`config.mk`:
```
export PLATFORM = asap7
export DESIGN_NAME = fb_blank_write_arbiter
export DESIGN_NICKNAME = d
export VERILOG_FILES = /design/src/rtl/fb_blank_write_arbiter.sv
export SDC_FILE = /design/constraint.sdc
export NUM_CORES = 1
export LEC_CHECK = 0
export ABC_AREA = 1
export ABC_CLOCK_PERIOD_IN_PS = 480
export BUFFER_PORTS_ARGS = -buffer_cell BUFx4_ASAP7_75t_R
export CORE_UTILIZATION = 45
export CORNER = WC
export CTS_BUF_LIST = BUFx8_ASAP7_75t_R
export CTS_CLUSTER_SIZE = 28
export DETAILED_ROUTE_END_ITERATION = 10
export PLACE_DENSITY_LB_ADDON = 0.15
export SLEW_MARGIN = 10
export SYNTH_ARGS = -nofsm -noshare
export SYNTH_HDL_FRONTEND = slang
export SYNTH_SLANG_ARGS = --single-unit
```
`constraint.sdc`:
```
# times in ps, capacitances in fF
create_clock -name clk -period 480 [get_ports clk]
set_clock_uncertainty 5 [all_clocks]
set_input_delay 144 -clock clk [delete_from_list [all_inputs] [get_ports clk]]
set_output_delay 144 -clock clk [all_outputs]
set_load 2 [all_outputs]
```
`src/rtl/fb_blank_write_arbiter.sv`:
```
// Framebuffer port arbiter: display owns the RAM during active video, and the writer gets
// bounded bursts in blanking. RAM outputs are registered, and display read data is valid 2 clks on.
// The writer is stalled by withholding wr_ack, and at most one word is accepted every other clk_en.
module fb_blank_write_arbiter #(
    parameter int ADDR_W    = 19,
    parameter int DATA_W    = 8,
    parameter int H_LAST    = 800,
    parameter int GUARD     = 8,
    parameter int MAX_BURST = 64
) (
    input  logic              clk,
    input  logic              reset_n,
    input  logic              clk_en,
    input  logic [10:0]       h_count,
    input  logic              hblank,
    input  logic              vblank,
    input  logic [ADDR_W-1:0] disp_addr,
    output logic              disp_rvalid,
    output logic [DATA_W-1:0] disp_rdata,
    input  logic              wr_req,
    input  logic [ADDR_W-1:0] wr_addr,
    input  logic [DATA_W-1:0] wr_data,
    output logic              wr_ack,
    output logic              wr_grant,
    output logic [ADDR_W-1:0] mem_addr,
    output logic              mem_we,
    output logic [DATA_W-1:0] mem_wdata,
    input  logic [DATA_W-1:0] mem_rdata
);

    typedef enum logic {DISP, WRITE} state_t;

    localparam logic [10:0] H_CLOSE   = 11'(H_LAST + 1 - GUARD);
    localparam logic [7:0]  BURST_MAX = 8'(MAX_BURST);

    state_t              state, state_nxt;
    logic [7:0]          burst, burst_nxt;
    logic [ADDR_W-1:0]   addr_nxt;
    logic [DATA_W-1:0]   wdata_nxt;
    logic                we_nxt, ack_nxt;
    logic                rd_pend;
    logic                win_open, can_write;

    // Window closes GUARD h_count values before line end so the display gets the RAM back in time.
    assign win_open   = vblank | (hblank & (h_count < H_CLOSE));
    // !wr_ack: the writer has not yet presented its next word in the ack cycle.
    assign can_write  = win_open & wr_req & ~wr_ack & (burst < BURST_MAX);
    assign wr_grant   = (state == WRITE);
    assign disp_rdata = mem_rdata;

    always_comb begin
        state_nxt = state;
        burst_nxt = burst;
        addr_nxt  = mem_addr;
        wdata_nxt = mem_wdata;
        we_nxt    = 1'b0;
        ack_nxt   = 1'b0;
        if (clk_en) begin
            if (!win_open) begin
                burst_nxt = '0;
            end
            case (state)
                DISP: begin
                    addr_nxt = disp_addr;
                    if (can_write) begin
                        state_nxt = WRITE;
                    end
                end
                WRITE: begin
                    if (can_write) begin
                        addr_nxt  = wr_addr;
                        wdata_nxt = wr_data;
                        we_nxt    = 1'b1;
                        ack_nxt   = 1'b1;
                        burst_nxt = burst + 8'd1;
                    end else if (!win_open || !wr_req || burst == BURST_MAX) begin
                        state_nxt = DISP;
                        addr_nxt  = disp_addr;
                    end
                end
                default: state_nxt = DISP;
            endcase
        end
    end

    always_ff @(posedge clk or negedge reset_n) begin
        if (!reset_n) begin
            state       <= DISP;
            burst       <= '0;
            mem_addr    <= '0;
            mem_wdata   <= '0;
            mem_we      <= 1'b0;
            wr_ack      <= 1'b0;
            rd_pend     <= 1'b0;
            disp_rvalid <= 1'b0;
        end else begin
            state       <= state_nxt;
            burst       <= burst_nxt;
            mem_addr    <= addr_nxt;
            mem_wdata   <= wdata_nxt;
            mem_we      <= we_nxt;
            wr_ack      <= ack_nxt;
            // Address is registered this clk, and the RAM returns the data on the next one.
            rd_pend     <= clk_en & (state == DISP);
            disp_rvalid <= rd_pend;
        end
    end

endmodule

```
`asap7_excerpts/config.mk`:
```
# Excerpt of asap7/config.mk
# A value set with ?= is a default, which the design's own settings replace.
export DONT_USE_CELLS          = *x1p*_ASAP7* *xp*_ASAP7*
export DONT_USE_CELLS          += SDF* ICG*
export PLACE_DENSITY ?= 0.60
export MIN_ROUTING_LAYER       ?= M2
export MIN_CLK_ROUTING_LAYER   ?= M4
export MAX_ROUTING_LAYER       ?= M7
```
`asap7_excerpts/tech.lef`:
```
# Excerpt of asap7/lef/asap7_tech_1x_201209.lef
LAYER M2
  TYPE ROUTING ;
  DIRECTION HORIZONTAL ;
  WIDTH 0.018 ;
  PITCH 0.045 0.036 ;
END M2
LAYER M3
  TYPE ROUTING ;
  DIRECTION VERTICAL ;
  PITCH 0.036 ;
  WIDTH 0.018 ;
END M3
LAYER M4
  TYPE ROUTING ;
  DIRECTION HORIZONTAL ;
  PITCH 0.048 ;
  WIDTH 0.024 ;
END M4
LAYER M5
  TYPE ROUTING ;
  DIRECTION VERTICAL ;
  PITCH 0.048 ;
  WIDTH 0.024 ;
END M5
LAYER M6
  TYPE ROUTING ;
  DIRECTION HORIZONTAL ;
  PITCH 0.064 ;
  WIDTH 0.032 ;
END M6
LAYER M7
  TYPE ROUTING ;
  DIRECTION VERTICAL ;
  PITCH 0.064 ;
  WIDTH 0.032 ;
  TYPE ROUTING ;
  DIRECTION VERTICAL ;
END M7
# Excerpt of asap7/lef/asap7sc7p5t_28_R_1x_220121a.lef
SITE asap7sc7p5t
  CLASS CORE ;
  SIZE 0.054 BY 0.270 ;
END asap7sc7p5t
```
`asap7_excerpts/setRC.tcl`:
```
# Excerpt of asap7/setRC.tcl
# Resistance in kohm and capacitance in fF, per um of wire. Final timing uses extracted values instead.
set_layer_rc -layer M2 -resistance 4.62311E-02 -capacitance 1.84542E-01
set_layer_rc -layer M3 -resistance 3.63251E-02 -capacitance 1.53955E-01
set_layer_rc -layer M4 -resistance 2.03083E-02 -capacitance 1.89434E-01
set_layer_rc -layer M5 -resistance 1.93005E-02 -capacitance 1.71593E-01
set_layer_rc -layer M6 -resistance 1.18619E-02 -capacitance 1.76146E-01
set_layer_rc -layer M7 -resistance 1.25311E-02 -capacitance 1.47030E-01
set_wire_rc -signal -resistance 3.23151E-02 -capacitance 1.73323E-01
set_wire_rc -clock -resistance 5.13971E-02 -capacitance 1.44549E-01
```
`asap7_excerpts/cells.lib`:
```
/* An excerpt, not the whole library; the values are those that the flow read. Cells: for some kinds
   of gate, the type with the most instances after synthesis of the first run. Some cells of the
   worst setup path after synthesis of the first run are included. Some of that path's arcs have
   their delay table, with only the index points near the path's slews and loads. Further tables are
   examples, with their first few index points only. Units and nominal conditions, the same in each
   file, are given once. Everything else is left out. */
/* asap7/lib/NLDM/asap7sc7p5t_AO_RVT_SS_nldm_211120.lib.gz */
library (asap7sc7p5t_AO_RVT_SS_nldm_211120) {
  delay_model : table_lookup;
  capacitive_load_unit (1,ff);
  leakage_power_unit : "1pW";
  time_unit : "1ps";
  voltage_unit : "1V";
  nom_temperature : 100;
  nom_voltage : 0.63;
  operating_conditions (PVT_0P63V_100C) {
    process : 1;
    temperature : 100;
    voltage : 0.63;
  }
  lu_table_template (delay_template_7x7_x1) {
    variable_1 : input_net_transition;
    variable_2 : total_output_net_capacitance;
  }
  power_lut_template (power_template_7x7_x1) {
    variable_1 : input_transition_time;
    variable_2 : total_output_net_capacitance;
  }
  cell (AOI21x1_ASAP7_75t_R) {
    area : 0.11664;
    leakage_power () {
      value : 1808.77;
    }
    pin (Y) {
      direction : output;
      function : "(!A1 * !B) + (!A2 * !B)";
      timing () {
        related_pin : "A2";
        timing_sense : negative_unate;
        timing_type : combinational;
        cell_rise (delay_template_7x7_x1) {
          index_1 ("5, 10, 20");
          index_2 ("0.36, 0.72");
          values ( \
            "12.5109, 14.838", \
            "13.9075, 16.2542", \
            "16.424, 18.8221" \
          );
        }
      }
      internal_power () {
        related_pin : "B";
        when : "(!A1 * !A2)";
        rise_power (power_template_7x7_x1) {
          index_1 ("5, 10");
          index_2 ("0.36, 0.72");
          values ( \
            "0.200652, 0.203109", \
            "0.197194, 0.198497" \
          );
        }
      }
    }
    pin (A1) {
      direction : input;
      capacitance : 1.02945;
    }
    pin (A2) {
      direction : input;
      capacitance : 0.885352;
    }
    pin (B) {
      direction : input;
      capacitance : 1.06635;
    }
  }
}
/* asap7/lib/NLDM/asap7sc7p5t_INVBUF_RVT_SS_nldm_220122.lib.gz */
library (asap7sc7p5t_INVBUF_RVT_SS_nldm_211120) {
  lu_table_template (delay_template_7x7_x1) {
    variable_1 : input_net_transition;
    variable_2 : total_output_net_capacitance;
  }
  cell (BUFx10_ASAP7_75t_R) {
    area : 0.20412;
    pin (Y) {
      direction : output;
      function : "A";
      timing () {
        related_pin : "A";
        timing_sense : positive_unate;
        timing_type : combinational;
        cell_rise (delay_template_7x7_x1) {
          index_1 ("20, 40");
          index_2 ("5.76, 11.52");
          values ( \
            "33.1898, 38.0501", \
            "40.5484, 45.3719" \
          );
        }
      }
    }
    pin (A) {
      direction : input;
      capacitance : 1.12356;
    }
  }
  cell (INVx1_ASAP7_75t_R) {
    area : 0.04374;
    leakage_power () {
      value : 707.158;
    }
    pin (Y) {
      direction : output;
      function : "!A";
    }
    pin (A) {
      direction : input;
      capacitance : 0.578766;
    }
  }
  cell (INVx2_ASAP7_75t_R) {
    area : 0.05832;
    pin (Y) {
      direction : output;
      function : "!A";
      timing () {
        related_pin : "A";
        timing_sense : negative_unate;
        timing_type : combinational;
        cell_fall (delay_template_7x7_x1) {
          index_1 ("20, 40");
          index_2 ("1.44, 2.88, 5.76");
          values ( \
            "12.669, 16.7959, 23.8112", \
            "17.0873, 22.8326, 31.5101" \
          );
        }
      }
    }
    pin (A) {
      direction : input;
      capacitance : 1.10936;
    }
  }
}
/* asap7/lib/NLDM/asap7sc7p5t_OA_RVT_SS_nldm_211120.lib.gz */
library (asap7sc7p5t_OA_RVT_SS_nldm_211120) {
  lu_table_template (delay_template_7x7_x1) {
    variable_1 : input_net_transition;
    variable_2 : total_output_net_capacitance;
  }
  cell (OAI21x1_ASAP7_75t_R) {
    area : 0.11664;
    pin (Y) {
      direction : output;
      function : "(!A1 * !A2) + (!B)";
      timing () {
        related_pin : "A2";
        timing_sense : negative_unate;
        timing_type : combinational;
        cell_rise (delay_template_7x7_x1) {
          index_1 ("20, 40");
          index_2 ("0.72, 1.44, 2.88, 5.76, 11.52");
          values ( \
            "18.913, 23.5581, 32.7193, 51.0865, 87.5827", \
            "23.016, 28.2691, 37.8724, 56.1437, 92.663" \
          );
        }
      }
    }
    pin (A1) {
      direction : input;
      capacitance : 1.02824;
    }
    pin (A2) {
      direction : input;
      capacitance : 0.874367;
    }
    pin (B) {
      direction : input;
      capacitance : 1.16756;
    }
  }
}
/* asap7/lib/NLDM/asap7sc7p5t_SEQ_RVT_SS_nldm_220123.lib */
library (asap7sc7p5t_SEQ_RVT_SS_nldm_220123) {
  power_lut_template (passive_power_template_7x1) {
    variable_1 : input_transition_time;
  }
  cell (DFFASRHQNx1_ASAP7_75t_R) {
    area : 0.37908;
    leakage_power () {
      value : 4004.39;
    }
    pin (QN) {
      direction : output;
      function : "IQN";
    }
    pin (CLK) {
      direction : input;
      capacitance : 0.433982;
      internal_power () {
        when : "(!D * !RESETN * !SETN * !QN)";
        rise_power (passive_power_template_7x1) {
          index_1 ("5, 10");
          values ( \
            "0.212268, 0.210696" \
          );
        }
      }
    }
    pin (D) {
      direction : input;
      capacitance : 0.527811;
    }
    pin (RESETN) {
      direction : input;
      capacitance : 0.704025;
    }
    pin (SETN) {
      direction : input;
      capacitance : 1.02641;
    }
    ff (IQN,IQNN) {
      clear : "!SETN";
      clocked_on : "CLK";
      next_state : "!D";
      preset : "!RESETN";
    }
  }
}
/* asap7/lib/NLDM/asap7sc7p5t_SIMPLE_RVT_SS_nldm_211120.lib.gz */
library (asap7sc7p5t_SIMPLE_RVT_SS_nldm_211120) {
  lu_table_template (delay_template_7x7_x1) {
    variable_1 : input_net_transition;
    variable_2 : total_output_net_capacitance;
  }
  cell (NAND2x1_ASAP7_75t_R) {
    area : 0.08748;
    leakage_power () {
      value : 1019.9;
    }
    pin (Y) {
      direction : output;
      function : "(!A) + (!B)";
    }
    pin (A) {
      direction : input;
      capacitance : 0.924899;
    }
    pin (B) {
      direction : input;
      capacitance : 0.924444;
    }
  }
  cell (NAND3x1_ASAP7_75t_R) {
    area : 0.16038;
    pin (Y) {
      direction : output;
      function : "(!A) + (!B) + (!C)";
      timing () {
        related_pin : "A";
        timing_sense : negative_unate;
        timing_type : combinational;
        cell_fall (delay_template_7x7_x1) {
          index_1 ("40, 80");
          index_2 ("0.72, 1.44, 2.88");
          values ( \
            "17.8964, 22.6275, 30.3172", \
            "22.1788, 28.7532, 39.1506" \
          );
        }
      }
    }
    pin (A) {
      direction : input;
      capacitance : 1.2053;
    }
    pin (B) {
      direction : input;
      capacitance : 1.17111;
    }
    pin (C) {
      direction : input;
      capacitance : 1.11928;
    }
  }
  cell (NOR2x1_ASAP7_75t_R) {
    area : 0.08748;
    leakage_power () {
      value : 1352.53;
    }
    pin (Y) {
      direction : output;
      function : "(!A * !B)";
    }
    pin (A) {
      direction : input;
      capacitance : 0.940205;
    }
    pin (B) {
      direction : input;
      capacitance : 0.955654;
    }
  }
  cell (NOR3x1_ASAP7_75t_R) {
    area : 0.16038;
    pin (Y) {
      direction : output;
      function : "(!A * !B * !C)";
      timing () {
        related_pin : "B";
        timing_sense : negative_unate;
        timing_type : combinational;
        cell_fall (delay_template_7x7_x1) {
          index_1 ("20, 40, 80");
          index_2 ("0.72, 1.44");
          values ( \
            "19.6017, 23.2629", \
            "26.3265, 30.6084", \
            "36.0938, 42.0527" \
          );
        }
      }
    }
    pin (A) {
      direction : input;
      capacitance : 1.23665;
    }
    pin (B) {
      direction : input;
      capacitance : 1.19875;
    }
    pin (C) {
      direction : input;
      capacitance : 1.15363;
    }
  }
}
```
[Word-level counts from Yosys, hierarchy flattened]
Cells that the tools add are included.
Storage, ports and cells
  RAM bits: 0
  memories kept: 0
  bits in latches: 0
  bits in registers: 39
  bits in read-only memories: 0
  logic and storage cells: 38
Cells by class
  mux-type cells: 12
  shift-type cells: 0
  add/sub/neg operators: 1
  multiply operators: 0
  equality and inequality tests: 2
  reduce and logical (&&, ||, !) cells: 6
  bitwise operators: 8
  div/mod/pow operators: 0
  $lt $le $gt $ge: 2
Operators by type and width (number)
  $mux 19: 2
  $pmux 19 s2: 1
  $mux 8: 3
  $lt 11x10->1 const B: 1
  $add 8x1->8 const B: 1
  $eq 8x7->1 const B: 1
  $lt 8x7->1 const B: 1
  $and 1x1->1: 5
  $mux 1: 5
  $ne 3x1->1 const B: 1
  $reduce_and 3->1: 1
  $logic_not 1->1: 2
  $logic_or 1x1->1: 2
  $not 1->1: 2
  $pmux 1 s2: 1
  $reduce_and 2->1: 1
  $or 1x1->1: 1

[Logic depth before layout (Yosys ltp)]
Gate-level depths: netlist of the first run.
  depth in word-level cells: 9
  depth in mapped cells: 12

[Least setup slack after synthesis of the first run]
Ideal clock, no wire load.
  kind: input to register
  from: in h_count[9]
  to: reg mem_addr[3]
  data arrival time: 448.2 ps
  setup time: 37.4 ps
  path slack: -10.6 ps
  cell stages on the path: 11
  cells stage by stage: NAND2x2 INVx2 NAND2x1 NOR3x1 OAI21x1 NAND3x1 OAI21x1 BUFx6f BUFx10 NOR2x1 AOI21x1
On the way
  cells in the longest elaborated chain, start to end: 8
RTL lines
  from (decl): RTL line 14  | input logic [10:0] h_count,
  $lt 11x10->1 (*): RTL line 45  | assign win_open = vblank | (hblank & (h_count < H_CLOSE));
  $and 1x1->1 (*): RTL line 45
  $or 1x1->1 (*): RTL line 45
  $and 1x1->1 or $logic_not 1->1 (tied branches): RTL line 47, 76
  $and 1x1->1 or $logic_or 1x1->1 (tied branches) (2 in series): RTL line 47, 76
  $mux 19 or $ne 3x1->1 (tied branches)
  $pmux 19 s2 or $reduce_and 2->1 (tied branches)
  to (signal assigned): RTL line 99  | mem_addr <= addr_nxt;
  to (decl): RTL line 25  | output logic [ADDR_W-1:0] mem_addr,
Every way passes the cells marked *; elsewhere a longest branch is shown, timed or not.
A chain may end at the register's enable or synchronous reset.

[Worst setup path after layout of the first run]
  from: reg state, in the netlist wr_grant
  to: out wr_grant
RTL lines
  from (decl): RTL line 36  | state_t state, state_nxt;
  from (signal assigned): RTL line 97  | state <= state_nxt;
  to (decl): RTL line 24  | output logic wr_grant,
No word-level cell between the ends.

[Cells and area after synthesis of the first run, for the excerpt's cell types]
Instances and area
  INVx1: number 73, area of all instances 3.193 um2
  AOI21x1: number 64, area of all instances 7.465 um2
  DFFASRHQNx1: number 39, area of all instances 14.784 um2
  NOR2x1: number 35, area of all instances 3.062 um2
  NAND2x1: number 32, area of all instances 2.799 um2
  OAI21x1: number 30, area of all instances 3.499 um2
  NAND3x1: number 3, area of all instances 0.481 um2
  INVx2: number 3, area of all instances 0.175 um2
  NOR3x1: number 2, area of all instances 0.321 um2
  BUFx10: number 1, area of all instances 0.204 um2
  types not in the excerpt (16): number 48, area of all instances 5.686 um2
  all cells: number 330, area of all instances 41.670 um2

[Worst setup path after synthesis of the first run, arc by arc]
Ideal clock, no wire load.
Start of the path
  kind: input to register
  input arrival: 144.0 ps
Arc by arc
  NAND2x2: pins A to Y, edges fall to rise, input transition 0.0 ps, output load 4.06 fF, arc delay 21.9 ps
  INVx2: pins A to Y, edges rise to fall, input transition 39.2 ps, output load 1.81 fF, arc delay 18.3 ps
  NAND2x1: pins B to Y, edges fall to rise, input transition 18.5 ps, output load 2.19 fF, arc delay 26.8 ps
  NOR3x1: pins B to Y, edges rise to fall, input transition 42.0 ps, output load 0.87 fF, arc delay 27.7 ps
  OAI21x1: pins A2 to Y, edges fall to rise, input transition 26.1 ps, output load 4.38 fF, arc delay 43.9 ps
  NAND3x1: pins A to Y, edges rise to fall, input transition 73.6 ps, output load 1.40 fF, arc delay 27.4 ps
  OAI21x1: pins A2 to Y, edges fall to rise, input transition 33.9 ps, output load 1.12 fF, arc delay 24.6 ps
  BUFx6f: pins A to Y, edges rise to rise, input transition 32.2 ps, output load 9.34 fF, arc delay 38.0 ps
  BUFx10: pins A to Y, edges rise to rise, input transition 28.5 ps, output load 9.13 fF, arc delay 39.2 ps
  NOR2x1: pins A to Y, edges rise to fall, input transition 22.7 ps, output load 0.88 fF, arc delay 19.1 ps
  AOI21x1: pins A2 to Y, edges fall to rise, input transition 19.0 ps, output load 0.53 fF, arc delay 17.3 ps
At the end point
  data arrival time: 448.2 ps
  data required time: 437.6 ps
  path slack: -10.6 ps

==> flow_summary.yaml, run 1 <==
logic_synthesis:
  synth_warnings: 1
  synth_area_leaders: "DFFASRHQNx1 (35%), AOI21x1 (18%), OAI21x1 (8.4%), INVx1 (7.7%), NOR2x1 (7.3%)"
  syn_area_per_cell_um2: 0.126
  syn_inst: 330
  yosysTopAreaCell: "DFFASRHQNx1"
  syn-cell-area_um2: 41.7
  yosys_most_used_dff: "DFFASRHQNx1"
  yosysMostFrequentCell: "INVx1"
  synthArstFlopShare_pct: 100
  ys_seq_area_share_pct: 35.5
  synth_seq_cells: 39
  synth.top_cell.area_share_pct: 35.5
  yosys-top-cells-count: "INVx1 (73), AOI21x1 (64), DFFASRHQNx1 (39)"
  yosys.cell_types.count: 26
finish:
  multiInputGateArea_um2: 20.6
  seq_area_um2: 14.8
  stdcell_count: 540
  area_delta_synth_final_pct: 33.8
  fin_nets: 540
  diodes: 0
  drive_above_1_share_pct: 31.5
  fillers: 544
drt:
  avgRoutedWirePerCell_um: 1.47
  dr.pass1.iters: 4
  routed_via_density: 5.64
  wl_um: 793
  drtIter0Drc: 44
  drc: 0
  drtAntennaViolNets: 0
  num_vias: 3043
sta:
  hold_viol: 0
  fmax_mhz: 2240
  worst_slew_pin_slew_ps: 156
  timing.setup.tns_ps: 0
  min_period_ps: 447
  period_share_pct: 93.2
  final-setup-viol-count: 0
  drv_slew: 0
  slew-limit-headroom_pct: 51.2
  rsz0062_at_grt: "no"
placed_design:
  place_congestion: 0.517
  hpwlAfterDp_um: 656
  place_inst: 532
  port_buffers: 93
critical_path:
  required_ps: 331
  path_max_fanout: 5
  worstSetupPathType: "flip-flop to output pin"
  cp-start-kind: "flip-flop"
  endpoint_kind: "output pin"
  cp.arrival_ps: 298
die:
  initial_core_util_pct: 46.1
  fp.dieH_um: 11.6
  die_x_um: 11.6
  fp-row-count: 35
  coreArea_um2: 90.3
  die_area_um2: 135
  io_pins: 110
power_and_ir_drop:
  p_total_mw: 0.241
  p_per_area_nw_per_um2: 4330
  ir_drop_v: 0.00151
  p_leak_nw: 576
worst_hold_path:
  hp-class: "flip-flop to flip-flop"
run:
  cap_violations: 0
clocking:
  cts-root-buf: "BUFx8"
  cts_hold_buf: 0
  cts.sinks: 39
  cts_buffers: 5
  h-tree-depth: 2
  ctsLongestPathBuffers: 2
  cts_tree: "built"
  postCtsSetupBuffers: 0
  clkTransAtPathRegs_ps: 23
  clock_latency_ps: 69
  post_cts_resize_count: 0
grt:
  grt_max_degree: 40
  grt_pass1_wl_mm: 1.36
  grt_pass1_vias: 3092
  track_usage_pct: 7.62
  overflow: 0
status:
  status: "finished, final reports clean"
==> flip-flops by register name, indices dropped and copies added, names as in the netlist <==
signal / flops
mem_addr: 19
burst: 8
mem_wdata: 8
disp_rvalid: 1
mem_we: 1
rd_pend: 1
wr_grant: 1
==> cell families after synthesis <==
logic type | share of synthesized area, %
AOI/OAI and AO/OA | 26.7
DFF | 35.5
other | 0.105
and+or+nand+nor | 21.4
xor gates and xnor gates | 1.15
buffers and inverters | 15.1
==> cell type report <==
| cell class | instances | area share, % |
|---|---|---|
| sequential | 39 | 26.5 |
| timing repair buffer | 119 | 21.7 |
| multi-input combinational | 188 | 37.0 |
| inverter | 77 | 6.23 |
| tie | 39 | 3.06 |
| clock inverter | 3 | 0.340 |
| clock buffer | 5 | 1.57 |
| tap | 70 | 3.66 |
==> metrics by stage <==
step | instance area [um2] | util, % | hold slack (ps) | worst slack, ps
3_3_place_gp | 54.7 | 60.5 | 63.2 | -24.1
2_1_floorplan | 43.5 | - | 62.2 | -4.54
5_1_grt | 55.7 | 61.7 | 64.7 | 20.2
3_5_place_dp | 54.7 | 60.5 | 63.3 | -27.7
4_1_cts | 55.7 | 61.7 | 63.4 | 27.1
6_report | 55.7 | 61.7 | 62.7 | 32.9
==> layer usage <==
metal,up-vias,wire [um],GRT usage (%)
M7,-,0,0
M6,0,0,0.0938
M5,4,60,3.31
M4,65,73,2.66
M3,162,373,14.8
M2,1580,286,16.7
M1,1232,-,-
==> worst paths after layout <==
kind,start,end,slack (ps),depth (start not counted)
setup reg to reg,burst[0],mem_addr[9],72,8
min in group asynchronous,reset_n,mem_addr[18],97,1
setup / recovery,wr_grant,wr_grant,33,2
hold reg to reg,rd_pend,disp_rvalid,63,1
max in group asynchronous,reset_n,burst[2],333,1
hold / removal,rd_pend,disp_rvalid,63,1
==> cell usage in the layout (no fill, tap or decap), types with 2 or more instances in the layout <==
| master | Yosys | layout |
|---|---|---|
| DFFASRHQNx1 | 39 | 39 |
| NAND2x1 | 32 | 31 |
| NAND3x1 | 3 | 3 |
| BUFx6f | 7 | 8 |
| BUFx4 | 0 | 93 |
| AO21x1 | 2 | 2 |
| NAND2x2 | 4 | 5 |
| BUFx8 | 0 | 5 |
| OR2x2 | 2 | 2 |
| AND2x2 | 2 | 2 |
| BUFx3 | 1 | 7 |
| NOR2x2 | 2 | 2 |
| TIEHIx1 | 1 | 39 |
| NOR3x1 | 2 | 2 |
| INVx1 | 73 | 72 |
| XOR2x2 | 3 | 3 |
| NOR2x1 | 35 | 35 |
| OAI21x1 | 30 | 30 |
| INVx2 | 3 | 6 |
| AND3x1 | 4 | 4 |
| AOI21x1 | 64 | 64 |
| BUFx2 | 14 | 11 |
==> worst max-delay path: stages, from the launching register on <==
cell	delay [ps]
DFFASRHQNx1	135
INVx2	45
BUFx4	51
==> where the power goes <==
part | switching [mW] | internal [mW] | total (mW) | leakage (nW)
registers | 0.00535 | 0.0785 | 0.0839 | 91.9
logic | 0.0538 | 0.0473 | 0.102 | 465
clock network | 0.0264 | 0.0293 | 0.0557 | 19.0
total | 0.0856 | 0.155 | 0.241 | 576
Note: power is estimated with default switching activity, not from simulation.
==> run 2: changes to the inputs <==
--- a/config.mk
+++ b/config.mk
@@ -16,2 +16,3 @@
 export PLACE_DENSITY_LB_ADDON = 0.15
+export SKIP_CTS_REPAIR_TIMING = 1
 export SLEW_MARGIN = 10
--- a/constraint.sdc
+++ b/constraint.sdc
@@ -5,2 +5,2 @@
 set_output_delay 144 -clock clk [all_outputs]
-set_load 2 [all_outputs]
+set_load 10 [all_outputs]
==> run 2 against run 1 <==
Effect of this change:
- critical path depth is the same
- combinational power grew 36%
- non-clock buffer count shrank 4
- flip-flop and latch count is the same
- total power grew 19%
- utilization is essentially flat
- count of clock-buffer cells in the layout grew 1
- worst setup slack gained 7.0 ps
- design area is essentially flat
==> flow_summary.yaml, run 2 (same netlist as run 1, synthesis figures left out) <==
status:
  status: "finished, final reports clean"
critical_path:
  cpMaxStageDelayCell: "DFFASRHQNx1"
  ff2ff_path_depth: 8
  cp_slowest_stage_delay_ps: 136
  worst-path-buf-inv: 2
  cp-start-kind: "flip-flop"
  cp_top_family: "flip-flops"
  cp.depth: 2
  regToRegSetupSlack_ps: 62
  worstSetupPathType: "flip-flop to output pin"
  endpoint_kind: "output pin"
  reg2reg_from: "burst[0]"
  required_ps: 331
  r2r-end: "mem_addr[15]"
  cp.arrival_ps: 291
  crit_path_cell_trace: "INVx2, BUFx4"
  path_max_fanout: 5
sta:
  drv_slew: 0
  slew-limit-headroom_pct: 53.1
  hold_viol: 0
  final-setup-viol-count: 0
  worst_slew_pin_slew_ps: 150
  min_period_ps: 440
  fin_ws_ps: 39.8
  rsz0062_at_grt: "no"
  fmax_mhz: 2270
  period_share_pct: 91.7
power_and_ir_drop:
  p_per_area_nw_per_um2: 5140
  switching_power_mw: 0.125
  p_total_mw: 0.286
  p_leak_nw: 578
  seqPwrFrac_pct: 29.3
  ir_drop_v: 0.00210
  intPower_mw: 0.161
  switching_share_pct: 43.5
  combPwrFrac_pct: 48.5
  pwr-share-clk_pct: 22.2
placed_design:
  port_buffers: 93
  place_congestion: 0.497
  hpwlAfterDp_um: 674
  place_area_um2: 54.5
  pre_cts_slack_ps: -27.5
grt:
  grt_max_degree: 40
  overflow: 0
  grt_pass1_wl_mm: 1.39
  track_usage_pct: 7.90
  grt_busiest_layer: "M2"
  grtUsagem4_pct: 3.22
  use_m2_pct: 16.8
  grt_pass1_vias: 3115
  use_m3_pct: 15.6
drt:
  drc: 0
  num_vias: 3035
  dr.pass1.iters: 3
  routed_via_density: 5.66
  wl_um: 834
  drtAntennaViolNets: 0
  drtIter0Drc: 46
  avgRoutedWirePerCell_um: 1.56
clocking:
  clock_latency_ps: 68
  cts-root-buf: "BUFx8"
  cts_tree: "built"
  clkTransAtPathRegs_ps: 25
  ctsLongestPathBuffers: 2
  h-tree-depth: 2
  cts_buffers: 5
  cts.sinks: 39
finish:
  fillers: 540
  largest_reg_flops: 19
  regMostFlops: "mem_addr"
  area_delta_synth_final_pct: 33.7
  diodes: 0
  drive_above_1_share_pct: 31.3
  final_common_cell: "BUFx4"
  top_regs: "mem_addr: 19 flops, burst: 8 flops, mem_wdata: 8 flops"
  fin_nets: 536
  fin_area_um2: 55.7
  layout_common_cells: "BUFx4 (93), INVx1 (71), AOI21x1 (64)"
die:
  initial_core_util_pct: 46.1
  die_x_um: 11.6
  io_pins: 110
  die_area_um2: 135
  fp-row-count: 35
  fp.dieH_um: 11.6
  coreArea_um2: 90.3
worst_hold_path:
  min_path_cells: 1
  holdPathEnd: "disp_rvalid"
  hp-class: "flip-flop to flip-flop"
  min_from: "rd_pend"
run:
  cap_violations: 0
run 2: cell count changes in the layout (fill, tap and decap cells not counted), sizes merged:
| cell | previous run | this run |
|---|---|---|
| BUF | 124 | 121 |
| INV | 80 | 79 |
run 2: routing by layer:
metal	vias to the layer above	wire (um)
M7	-	0
M6	0	0
M5	2	53
M4	71	95
M3	189	399
M2	1549	285
M1	1224	-
run 2: final cells by class:
| class | count | area, um2 | share of cell area (%) |
|---|---|---|---|
| Multi-Input combinational cell | 188 | 20.7 | 37.1 |
| Clock buffer | 6 | 1.05 | 1.88 |
| Timing Repair Buffer | 115 | 11.8 | 21.1 |
| Clock inverter | 2 | 0.190 | 0.340 |
| Tie cell | 39 | 1.71 | 3.06 |
| Tap cell | 70 | 2.04 | 3.66 |
| Sequential cell | 39 | 14.8 | 26.5 |
| Inverter | 77 | 3.51 | 6.31 |
run 2: how the worst max path moves through the flow:
stage | slack, ps | start | end
floorplan | -6 | h_count[6] | mem_addr[3]
global placement | -22 | h_count[4] | mem_addr[14]
detailed placement | -28 | h_count[4] | mem_addr[15]
CTS | 39 | wr_grant | wr_grant
global route | 33 | h_count[4] | mem_addr[15]
finish | 40 | wr_grant | wr_grant
run 2: worst reg2reg max path, stage delays in order, from the launching register on:
cell and delay [ps]:
DFFASRHQNx1 112, AND2x2 48, AND3x1 27, AOI21x1 38, NAND3x1 30, OAI21x1 25, BUFx6f 50, NOR2x1 32
AOI21x1 22
run 2: through the flow:
| stage | utilization (%) | cells | hold WS [ps] | TNS [ps] |
|---|---|---|---|---|
| floorplan | - | 368 | 62.2 | -43.8 |
| global placement | 60.3 | 528 | 63.6 | -637 |
| detailed placement | 60.3 | 528 | 63.6 | -783 |
| CTS | 61.7 | 536 | 61.3 | 0 |
| global route | 61.7 | 536 | 62.2 | 0 |
| finish | 61.7 | 536 | 60.0 | 0 |
run 2: power by group through the flow:
stage	Clock [mW]	Sequential (mW)	Combinational (mW)
finish	0.0635	0.0840	0.139
global placement	0	0.0854	0.139
detailed placement	0	0.0854	0.140
CTS	0.0645	0.0840	0.140
floorplan	0	0.0841	0.108
global route	0.0668	0.0846	0.144
